File: src/rtl/chacha20_ks_xor_stage_pkg.sv
// rtl/chacha20_ks_xor_stage_pkg.sv - shared constants, state type and keep helpers for the keystream XOR stage
package chacha_pim_pkg;

  localparam int DATA_W = 128;
  localparam int KS_W   = 512;
  localparam int LANES  = KS_W / DATA_W;
  localparam int CNT_W  = 64;
  localparam int KEEP_W = DATA_W / 8;
  localparam int LANE_W = $clog2(LANES);

  typedef enum logic [2:0] {
    IDLE,
    REQ,
    WAIT_KS,
    STREAM,
    DRAIN
  } state_t;

  function automatic logic [4:0] popcount16(input logic [15:0] v);
    logic [4:0] c;
    c = '0;
    for (int i = 0; i < 16; i++) begin
      c = c + {4'd0, v[i]};
    end
    return c;
  endfunction

  // A prefix mask has no set bit above a clear bit, so adding one clears every set bit.
  function automatic logic keep_is_prefix(input logic [KEEP_W-1:0] k);
    return (k & (k + KEEP_W'(1))) == '0;
  endfunction

  function automatic logic [DATA_W-1:0] keep_to_mask(input logic [KEEP_W-1:0] k);
    logic [DATA_W-1:0] m;
    m = '0;
    for (int j = 0; j < KEEP_W; j++) begin
      m[8*j +: 8] = {8{k[j]}};
    end
    return m;
  endfunction

endpackage

File: src/rtl/chacha20_ks_xor_stage_if.sv
// rtl/chacha20_ks_xor_stage_if.sv - payload in, result out and Poly1305 payload streams of the XOR stage
interface chacha20_ks_xor_stage_if;
  import chacha_pim_pkg::*;

  logic              in_valid;
  logic [DATA_W-1:0] in_data;
  logic [KEEP_W-1:0] in_keep;
  logic              in_last;
  logic              in_ready;

  logic              out_valid;
  logic [DATA_W-1:0] out_data;
  logic [KEEP_W-1:0] out_keep;
  logic              out_last;
  logic              out_ready;

  logic              pld_valid;
  logic [DATA_W-1:0] pld_data;
  logic [KEEP_W-1:0] pld_keep;
  logic              pld_ready;

  modport slave (
    input  in_valid, in_data, in_keep, in_last, out_ready, pld_ready,
    output in_ready, out_valid, out_data, out_keep, out_last,
           pld_valid, pld_data, pld_keep
  );

  modport master (
    output in_valid, in_data, in_keep, in_last, out_ready, pld_ready,
    input  in_ready, out_valid, out_data, out_keep, out_last,
           pld_valid, pld_data, pld_keep
  );

endinterface

File: src/rtl/chacha20_ks_xor_stage_lane_buf.sv
// rtl/chacha20_ks_xor_stage_lane_buf.sv - holds one keystream block and walks its 128-bit lanes
module chacha_ks_lane_buf
  import chacha_pim_pkg::*;
(
  input  logic              clk,
  input  logic              rst_n,
  input  logic              load,
  input  logic              advance,
  input  logic [KS_W-1:0]   ks_data,
  output logic [DATA_W-1:0] lane_data,
  output logic              last_lane
);

  logic [KS_W-1:0]   ks_buf;
  logic [LANE_W-1:0] lane;

  always_ff @(posedge clk or negedge rst_n) begin
    if (!rst_n) begin
      ks_buf <= '0;
      lane   <= '0;
    end else if (load) begin
      ks_buf <= ks_data;
      lane   <= '0;
    end else if (advance) begin
      lane   <= lane + LANE_W'(1);
    end
  end

  assign lane_data = ks_buf[int'(lane) * DATA_W +: DATA_W];
  assign last_lane = (lane == LANE_W'(LANES - 1));

endmodule

File: src/rtl/chacha20_ks_xor_stage.sv
// rtl/chacha20_ks_xor_stage.sv - XORs payload beats with keystream lanes and feeds ciphertext to Poly1305
module chacha20_ks_xor_stage
  import chacha_pim_pkg::*;
(
  input  logic                   clk,
  input  logic                   rst_n,
  input  logic                   start,
  input  logic                   dir_enc,
  output logic                   ks_req,
  input  logic                   ks_valid,
  input  logic [KS_W-1:0]        ks_data,
  chacha20_ks_xor_stage_if.slave bus,
  output logic [CNT_W-1:0]       pld_byte_cnt,
  output logic                   busy,
  output logic                   done,
  output logic                   err
);

  state_t state, state_nx;

  logic              enc_q;
  logic              out_valid_q, out_last_q, pld_valid_q, err_q;
  logic [DATA_W-1:0] out_data_q, pld_data_q;
  logic [KEEP_W-1:0] out_keep_q, pld_keep_q;
  logic [CNT_W-1:0]  cnt_q;

  logic              in_ready_c, accept, keep_err;
  logic              ks_load, last_lane;
  logic [DATA_W-1:0] lane_data, byte_mask, xor_data, pld_next;

  chacha_ks_lane_buf u_lane_buf (
    .clk       (clk),
    .rst_n     (rst_n),
    .load      (ks_load),
    .advance   (accept),
    .ks_data   (ks_data),
    .lane_data (lane_data),
    .last_lane (last_lane)
  );

  // Both result registers must be free (or freeing this cycle) before a beat is taken.
  assign in_ready_c = (state == STREAM)
                    & (!out_valid_q | bus.out_ready)
                    & (!pld_valid_q | bus.pld_ready);
  assign accept     = bus.in_valid & in_ready_c;
  assign ks_load    = (state == WAIT_KS) & ks_valid;

  assign byte_mask = keep_to_mask(bus.in_keep);
  assign xor_data  = (bus.in_data ^ lane_data) & byte_mask;
  assign pld_next  = enc_q ? xor_data : (bus.in_data & byte_mask);
  assign keep_err  = !keep_is_prefix(bus.in_keep)
                   | (!bus.in_last & (bus.in_keep != '1))
                   | (bus.in_keep == '0);

  always_ff @(posedge clk or negedge rst_n) begin
    if (!rst_n) begin
      state <= IDLE;
    end else begin
      state <= state_nx;
    end
  end

  always_comb begin
    state_nx = state;
    unique case (state)
      IDLE:    if (start) state_nx = REQ;
      REQ:     state_nx = WAIT_KS;
      WAIT_KS: if (ks_valid) state_nx = STREAM;
      STREAM: begin
        if (accept) begin
          if (bus.in_last)    state_nx = DRAIN;
          else if (last_lane) state_nx = REQ;
        end
      end
      DRAIN:   if (!out_valid_q && !pld_valid_q) state_nx = IDLE;
      default: state_nx = IDLE;
    endcase
  end

  always_ff @(posedge clk or negedge rst_n) begin
    if (!rst_n) begin
      enc_q       <= 1'b0;
      out_valid_q <= 1'b0;
      out_data_q  <= '0;
      out_keep_q  <= '0;
      out_last_q  <= 1'b0;
      pld_valid_q <= 1'b0;
      pld_data_q  <= '0;
      pld_keep_q  <= '0;
      cnt_q       <= '0;
      err_q       <= 1'b0;
    end else begin
      if (state == IDLE && start) begin
        enc_q <= dir_enc;
        cnt_q <= '0;
        err_q <= 1'b0;
      end
      if (accept) begin
        out_valid_q <= 1'b1;
        out_data_q  <= xor_data;
        out_keep_q  <= bus.in_keep;
        out_last_q  <= bus.in_last;
        pld_valid_q <= 1'b1;
        pld_data_q  <= pld_next;
        pld_keep_q  <= bus.in_keep;
        cnt_q       <= cnt_q + CNT_W'(popcount16(bus.in_keep));
        if (keep_err) err_q <= 1'b1;
      end else begin
        if (bus.out_ready) out_valid_q <= 1'b0;
        if (bus.pld_ready) pld_valid_q <= 1'b0;
      end
    end
  end

  assign bus.in_ready  = in_ready_c;
  assign bus.out_valid = out_valid_q;
  assign bus.out_data  = out_data_q;
  assign bus.out_keep  = out_keep_q;
  assign bus.out_last  = out_last_q;
  assign bus.pld_valid = pld_valid_q;
  assign bus.pld_data  = pld_data_q;
  assign bus.pld_keep  = pld_keep_q;

  assign ks_req       = (state == REQ);
  assign busy         = (state != IDLE);
  assign done         = (state == DRAIN) & !out_valid_q & !pld_valid_q;
  assign err          = err_q;
  assign pld_byte_cnt = cnt_q;

endmodule

File: src/flat_wrapper.sv
// flat-port wrapper written by rule: the top's interface ports become plain ports
module chacha20_ks_xor_stage_flat import chacha_pim_pkg::*;
  (clk, rst_n, start, dir_enc, ks_req, ks_valid, ks_data, pld_byte_cnt, busy, done, err, bus_in_valid, bus_in_data, bus_in_keep, bus_in_last, bus_out_ready, bus_pld_ready, bus_in_ready, bus_out_valid, bus_out_data, bus_out_keep, bus_out_last, bus_pld_valid, bus_pld_data, bus_pld_keep);
  chacha20_ks_xor_stage_if bus_i ();
  input  logic clk;
  input  logic rst_n;
  input  logic start;
  input  logic dir_enc;
  output logic ks_req;
  input  logic ks_valid;
  input  logic [KS_W-1:0] ks_data;
  output logic [CNT_W-1:0] pld_byte_cnt;
  output logic busy;
  output logic done;
  output logic err;
  input wire logic [$bits(bus_i.in_valid)-1:0] bus_in_valid;
  input wire logic [$bits(bus_i.in_data)-1:0] bus_in_data;
  input wire logic [$bits(bus_i.in_keep)-1:0] bus_in_keep;
  input wire logic [$bits(bus_i.in_last)-1:0] bus_in_last;
  input wire logic [$bits(bus_i.out_ready)-1:0] bus_out_ready;
  input wire logic [$bits(bus_i.pld_ready)-1:0] bus_pld_ready;
  output wire logic [$bits(bus_i.in_ready)-1:0] bus_in_ready;
  output wire logic [$bits(bus_i.out_valid)-1:0] bus_out_valid;
  output wire logic [$bits(bus_i.out_data)-1:0] bus_out_data;
  output wire logic [$bits(bus_i.out_keep)-1:0] bus_out_keep;
  output wire logic [$bits(bus_i.out_last)-1:0] bus_out_last;
  output wire logic [$bits(bus_i.pld_valid)-1:0] bus_pld_valid;
  output wire logic [$bits(bus_i.pld_data)-1:0] bus_pld_data;
  output wire logic [$bits(bus_i.pld_keep)-1:0] bus_pld_keep;
  assign bus_i.in_valid = bus_in_valid;
  assign bus_i.in_data = bus_in_data;
  assign bus_i.in_keep = bus_in_keep;
  assign bus_i.in_last = bus_in_last;
  assign bus_i.out_ready = bus_out_ready;
  assign bus_i.pld_ready = bus_pld_ready;
  assign bus_in_ready = bus_i.in_ready;
  assign bus_out_valid = bus_i.out_valid;
  assign bus_out_data = bus_i.out_data;
  assign bus_out_keep = bus_i.out_keep;
  assign bus_out_last = bus_i.out_last;
  assign bus_pld_valid = bus_i.pld_valid;
  assign bus_pld_data = bus_i.pld_data;
  assign bus_pld_keep = bus_i.pld_keep;
  chacha20_ks_xor_stage u_core (.clk(clk), .rst_n(rst_n), .start(start), .dir_enc(dir_enc), .ks_req(ks_req), .ks_valid(ks_valid), .ks_data(ks_data), .bus(bus_i), .pld_byte_cnt(pld_byte_cnt), .busy(busy), .done(done), .err(err));
endmodule
File: config.mk
export PLATFORM = ihp-sg13g2
export DESIGN_NAME = chacha20_ks_xor_stage_flat
export DESIGN_NICKNAME = d
export VERILOG_FILES = /design/src/rtl/chacha20_ks_xor_stage_pkg.sv /design/src/rtl/chacha20_ks_xor_stage_if.sv /design/src/rtl/chacha20_ks_xor_stage_lane_buf.sv /design/src/rtl/chacha20_ks_xor_stage.sv /design/src/flat_wrapper.sv
export SDC_FILE = /design/constraint.sdc
export NUM_CORES = 2
export LEC_CHECK = 0
export BUFFER_PORTS_ARGS = -buffer_cell sg13g2_buf_2
export CORE_ASPECT_RATIO = 0.5
export CORE_MARGIN = 24
export CORE_UTILIZATION = 59
export DETAILED_ROUTE_END_ITERATION = 12
export PLACE_DENSITY = 0.88
export RECOVER_POWER = 50
export SKIP_CTS_REPAIR_TIMING = 1
export SLEW_MARGIN = 30
export SYNTH_ARGS = -nofsm -noshare
export SYNTH_HDL_FRONTEND = slang
export SYNTH_SLANG_ARGS = --single-unit
File: constraint.sdc
create_clock -name clk -period 4.6 [get_ports clk]
set_input_delay 0.46 -clock clk [delete_from_list [all_inputs] [get_ports clk]]
set_output_delay 0.46 -clock clk [all_outputs]
set_load 0.02 [all_outputs]
Word-level counts from Yosys, hierarchy flattened
Index checks and enable logic that the tools add are counted.
- bits of input ports: 665
- bits in registers: 858
- output and inout bits: 360
- multiplexer cells: 19
- equal/unequal tests: 11
- reduce and logical (&&, ||, !) cells: 15
- $add $sub $neg: 18
- bitwise operators: 15
- shift-type cells: 1
- operators by type and width (operator ; number):
    indexed part select 512 x 10 -> 128 bit ; 1
    AND 128 bit ; 2
    two-way mux 128 bit ; 1
    two-way mux 64 bit ; 2
    bitwise XOR 128 bit ; 1
    adder 5 x 1 -> 5 bit ; 14
    adder 64 x 5 -> 64 bit ; 1
    logical NOT 16 bit ; 2
    two-way mux 3 bit ; 6
    adder 16 x 1 -> 16 bit, second input constant ; 1
    AND 16 bit ; 1
    != test 16 bit, second input constant ; 1
    one-hot mux 3 bit (5 select lines) ; 1
    nonzero test 2 bit ; 4
    AND 1 bit ; 7
    two-way mux 1 bit ; 7
    == test 3 x 2 -> 1 bit, second input constant ; 2
    AND reduction 5 bit ; 1
    logical NOT 1 bit ; 4
    two-way mux 2 bit ; 2
    != test 2 x 1 -> 1 bit, second input constant ; 2
    != test 2 bit, second input constant ; 2
    OR 1 bit ; 4
    == test 3 x 1 -> 1 bit, second input constant ; 1
    8 further kinds ; 9

Logic depth before layout (Yosys ltp)
- depth in word-level cells: 17
- depth in mapped cells: 21
- depth with buffers taken out: 14

Hierarchy
Synthesis repeated with hierarchy kept, for this count alone.
- cells, all modules: 3460
- area total of the unflattened synthesis: 76473.1 sq um
- modules (own cells, without submodules) (module ; area each (sq um) ; sequential area each (sq um) ; times used ; cells an instance):
    chacha_ks_lane_buf ; 42106.8 ; 25180.2 ; 1 ; 1249
    chacha20_ks_xor_stage ; 34366.3 ; 16852.1 ; 1 ; 2211

Least setup slack after synthesis
OpenSTA, ideal clock, no wires.
- path kind: input -> register
- start: input port bus_in_keep[10]
- end: register u_core.cnt_q[21], in the netlist u_core.pld_byte_cnt[21]
- cell stages on the path: 21
- required time: 4.478 ns
- path buffers: 7
- setup time: 0.122 ns
- arrival time: 2.742 ns
- setup slack: 1.736 ns
- cells stage by stage: buf_4 > xnor2_1 > xnor2_1 > xnor2_1 > buf_8 > xnor2_1 > a21o_2 > buf_8 > a221oi_1 > a22oi_1 > and4_1 > mux2_1 > o21ai_1 > a221oi_1 > buf_4 > or2_1 > buf_4 > buf_16 > buf_16 > nor3_2 > mux2_1
- longest elaborated chain between the ends: 8
- RTL lines (item ; RTL line ; source):
    from (decl) ; flat_wrapper.sv:18 ; input wire logic [$bits(bus_i.in_keep)-1:0] bus_in_keep;
    adder 5 x 1 -> 5 bit (6 in a row) ; chacha20_ks_xor_stage_pkg.sv:23 ; c = c + {4'd0, v[i]};
    adder 64 x 5 -> 64 bit ; chacha20_ks_xor_stage.sv:106 ; cnt_q <= cnt_q + CNT_W'(popcount16(bus.in_keep));
    two-way mux 64 bit ; chacha20_ks_xor_stage.sv:98 ; if (accept) begin
    to (signal assigned) ; chacha20_ks_xor_stage.sv:106 ;
    to (decl) ; chacha20_ks_xor_stage.sv:25 ; logic [CNT_W-1:0] cnt_q;
Every way passes these cells.
A chain may end at the register's enable or synchronous reset.

Final worst setup path
- start: input port bus_in_keep[1]
- end: register u_core.cnt_q[26], in the netlist u_core.pld_byte_cnt[26]
- longest elaborated chain between the ends: 17
- RTL lines (item ; RTL line):
    adder 1 x 1 -> 2 bit ; chacha20_ks_xor_stage_pkg.sv:23
    adder 5 x 1 -> 5 bit (14 in a row) ; chacha20_ks_xor_stage_pkg.sv:23
    adder 64 x 5 -> 64 bit ; chacha20_ks_xor_stage.sv:106
    two-way mux 64 bit ; chacha20_ks_xor_stage.sv:98
Every way passes these cells.

==> PnR_summary.wiki <==
{| class="wikitable"
! Metric !! Value
|-
| Outcome || complete, but fails checks
|-
| Violations in the final reports || max-fanout violations
|-
| Skew final || approximately 0.027 ns
|-
| Number of distinct library cells after synthesis || 37
|-
| Final layout net count || 5179
|-
| CTS tree || built
|-
| Number of cells on the worst reg-to-reg path || 13
|-
| Flop-to-flop setup slack || between 1 and 1.5 ns
|-
| Cells after Synth || 3221
|-
| Slowest stage cell on the critical path || a221oi_1
|-
| Synthesized area per cell || 22.7 sq um
|-
| Synthesized flop and latch total || 858
|-
| Placed wire-length estimate || 171000 um
|-
| Biggest fanout along the worst timing path || 8
|-
| Max-fanout violation count || 1
|-
| Post-detailed-route DRC marker count || 0
|-
| PortBufs || 1024
|-
| Crit path launch || bus_in_keep[1]
|-
| Routed length per instance || 46.2 um
|-
| Buffers plus inverters on the worst setup path || 5
|-
| First-pass DRT Iterations || 5
|-
| H-Tree Depth || 4
|-
| Min-Delay Path Class || register to register
|-
| Total Routing Usage GR || approximately 16%
|-
| Count of yosys warnings during synthesis || 1
|-
| Area leader, netlist || dfrbpq_1
|-
| Hold Crit Depth || 2
|-
| Setup repair after global routing missed its margin || no
|-
| Later-pin clock latency in the skew report || 0.37 ns
|-
| Worst hold start || u_core.bus.pld_data[41]$_DFFE_PN0P_
|-
| CP Data Required Time || between 4 and 5 ns
|-
| Antenna-violating nets left || 0
|-
| Top post-synthesis cells by area || dfrbpq_1 (57%), mux2_1 (14%), mux4_1 (6.7%)
|-
| Fraction of final layout cells sized beyond drive strength 1 || 18.6%
|-
| Core Rows || 65
|-
| Die Outline Area || 162000 sq um
|-
| Chip width || 546 um
|-
| Post-CTS clock slew at the launch and capture registers of the worst setup and hold paths || approximately 0.030 ns
|-
| Die height || 297 um
|-
| Critical Setup Path Class || input port to register
|-
| Clock root cell || buf_16
|-
| Number of max-slew violations in the final report || 0
|-
| R2R Path Start || u_core.pld_byte_cnt[25]$_DFFE_PN0P_
|-
| Vias in the first global route || 31700
|-
| Weighted congestion reported at the end of routability-driven placement || roughly 0.6
|-
| Count of endpoints failing setup in the final report || 0
|-
| Total routed wirelength || 209000 um
|-
| First-pass GRT wire length || approximately 290000 um
|-
| Number of antenna violations at the first check in global routing || 0
|-
| Max frequency || 0.263 GHz
|-
| DR vias || 32100
|-
| Actual slew at the worst max-slew pin || 0.634 ns
|-
| Primary flip-flop cell chosen by synthesis mapping || dfrbpq_1
|-
| Cell Area, Synth || 73100 sq um
|-
| Effective utilization at floorplan || 59.8%
|-
| Initial drt markers || between 3000 and 4000
|-
| Highest-count cells in the layout ignoring fill and taps || dfrbpq_1 (858), buf_1 (754), buf_2 (667)
|-
| Average via count per standard cell || 7.11
|-
| Commonest non-fill, non-tap cell in the layout || dfrbpq_1
|-
| Critical register-to-register path endpoint || u_core.pld_byte_cnt[61]$_DFFE_PN0P_
|-
| Util after Layout || 72.2%
|-
| Max capacitance violation total || 0
|-
| Data arrival at the endpoint of the critical path || between 4 and 5 ns
|-
| Net Count, Synth || ~3900
|-
| Worst slew margin relative to its limit || about three quarters
|-
| Cell family with the largest share of critical-path delay || simple AND/OR/NAND/NOR gates
|-
| Setup crit end kind || register
|-
| Layout-stage area growth over the synthesis result || 20.8%
|-
| Clock tree buffer depth || 3
|-
| Number of sinks on the clock net || between 800 and 900
|-
| Sequential share of the synthesized area || between 50% and 60%
|-
| Fin Setup TNS || 0 ns
|-
| Number of failing hold endpoints at the final stage || 0
|-
| Leakage power || 2870 nW
|-
| Cell type with the highest occurrence count on the critical path || xnor2_1
|-
| Inserted Diodes || 0
|-
| Startpoint types || input port
|-
| Final critical-path share of the clock period || 82.6%
|-
| Tap Count || 0
|-
| Pin count of the biggest net entering global routing || 17
|-
| Fin crit period || 3.80 ns
|-
| CP Cell Sequence || buf_2, xor2_1, xnor2_1, xnor2_1, buf_1, xor2_1, o21ai_1, nand2_1, or4_1, and4_1, xnor2_1, inv_1, a221oi_1, or2_1, buf_2, buf_1, nor3_2, mux2_1
|-
| Number of buffers added by the clock tree synthesis step || ~130
|-
| Overflow left after global routing || 0
|-
| Fraction of synthesized cell area taken by the top area cell type || between 50% and 60%
|-
| Ratio of total power to cell area || 358 nW/um^2
|-
| Core Region || 122000 sq um
|-
| Critical path's largest stage delay || approximately 0.54 ns
|-
| Top Ports || 1025
|-
| Final-layout fill cell count || 4829
|-
| End point of the worst hold path || u_core.bus.pld_data[41]$_DFFE_PN0P_
|-
| Maximum resistive drop on vdd || 8.51 mV
|}
sequential cells by signal, summed over array words and instances, names as in the netlist:
signal	cells
u_core.u_lane_buf.lane	2
u_core.err	1
u_core.bus.pld_valid	1
u_core.bus.out_last	1
u_core.state	3
u_core.bus.out_keep	16
u_core.enc_q	1
u_core.bus.pld_data	128
u_core.pld_byte_cnt	64
u_core.bus.out_valid	1
u_core.u_lane_buf.ks_buf	512
u_core.bus.out_data	128
tightest hold or removal path, delay by kind of cell, from the launching register on:
family | cells | cell delay, ns
flip-flops | 1 | 0.17
AND/OR/NAND/NOR | 1 | 0.03
AO/OA/AOI/OAI | 1 | 0.04
final cells by class:
class | instances | area [sq um] | area share [%]
clock buffers | 130 | 5900 | 6.68
inverters | 86 | 468 | 0.530
multi-input cells | 2022 | 28400 | 32.1
flip-flops and latches | 858 | 42000 | 47.6
repair buffers | 1421 | 11500 | 13.0
cell families (layout without fill, tap and decap cells):
family	Yosys count	count (layout)	share of synthesized area, %
flip-flops	858	858	57.5
multiplexers	695	695	20.7
AND/OR/NAND/NOR	682	682	7.80
AO/OA/AOI/OAI	358	358	4.58
buffers and inverters	341	1637	3.71
XOR/XNOR	287	287	5.70
worst max path at each step:
| stage | end | slack [ns] | cells after the start |
|---|---|---|---|
| finish | u_core.pld_byte_cnt[26]$_DFFE_PN0P_ | 0.80 | 18 |
| global route | u_core.pld_byte_cnt[26]$_DFFE_PN0P_ | 0.61 | 18 |
| CTS | u_core.pld_byte_cnt[26]$_DFFE_PN0P_ | 0.94 | 18 |
| floorplan | u_core.pld_byte_cnt[21]$_DFFE_PN0P_ | 1.74 | 21 |
| global placement | u_core.pld_byte_cnt[26]$_DFFE_PN0P_ | 0.70 | 18 |
| detailed placement | u_core.pld_byte_cnt[26]$_DFFE_PN0P_ | 0.56 | 18 |
per-stage QoR:
stage	area [sq um]	power (W)	hold slack, ns	cells	setup WS [ns]
floorplan	73100	0.0220	0.299	3221	1.74
global placement	83100	0.0249	0.270	4387	0.704
detailed placement	83100	0.0254	0.276	4387	0.558
CTS	89000	0.0318	0.212	4517	0.940
global route	88300	0.0327	0.149	4517	0.610
finish	88300	0.0316	0.279	4517	0.799
report_power, final:
group	switching (W)	internal, W	total (W)
registers	0.00150	0.0147	0.0163
clock network	0.00222	0.00410	0.00632
logic	0.00468	0.00438	0.00906
routing by layer:
layer / wire length [um] / global-route usage (%) / vias to the layer above
Metal5: 204 / 0 / -
Metal4: 19000 / 2.06 / 25
Metal3: 78500 / 21.8 / 1764
Metal2: 111000 / 42.2 / 15800
Metal1: - / - / 14500
cells in the mapped netlist (21+ instances only):
library cell and count:
xnor2_1 151, a21oi_1 21, nor2_1 81, o21ai_1 308, mux2_1 567, buf_1 225
mux4_1 128, nand3_1 22, inv_1 86, dfrbpq_1 858, nor3_1 23, xor2_1 136
nand2_1 442
Power figures use the tool's default switching activity.
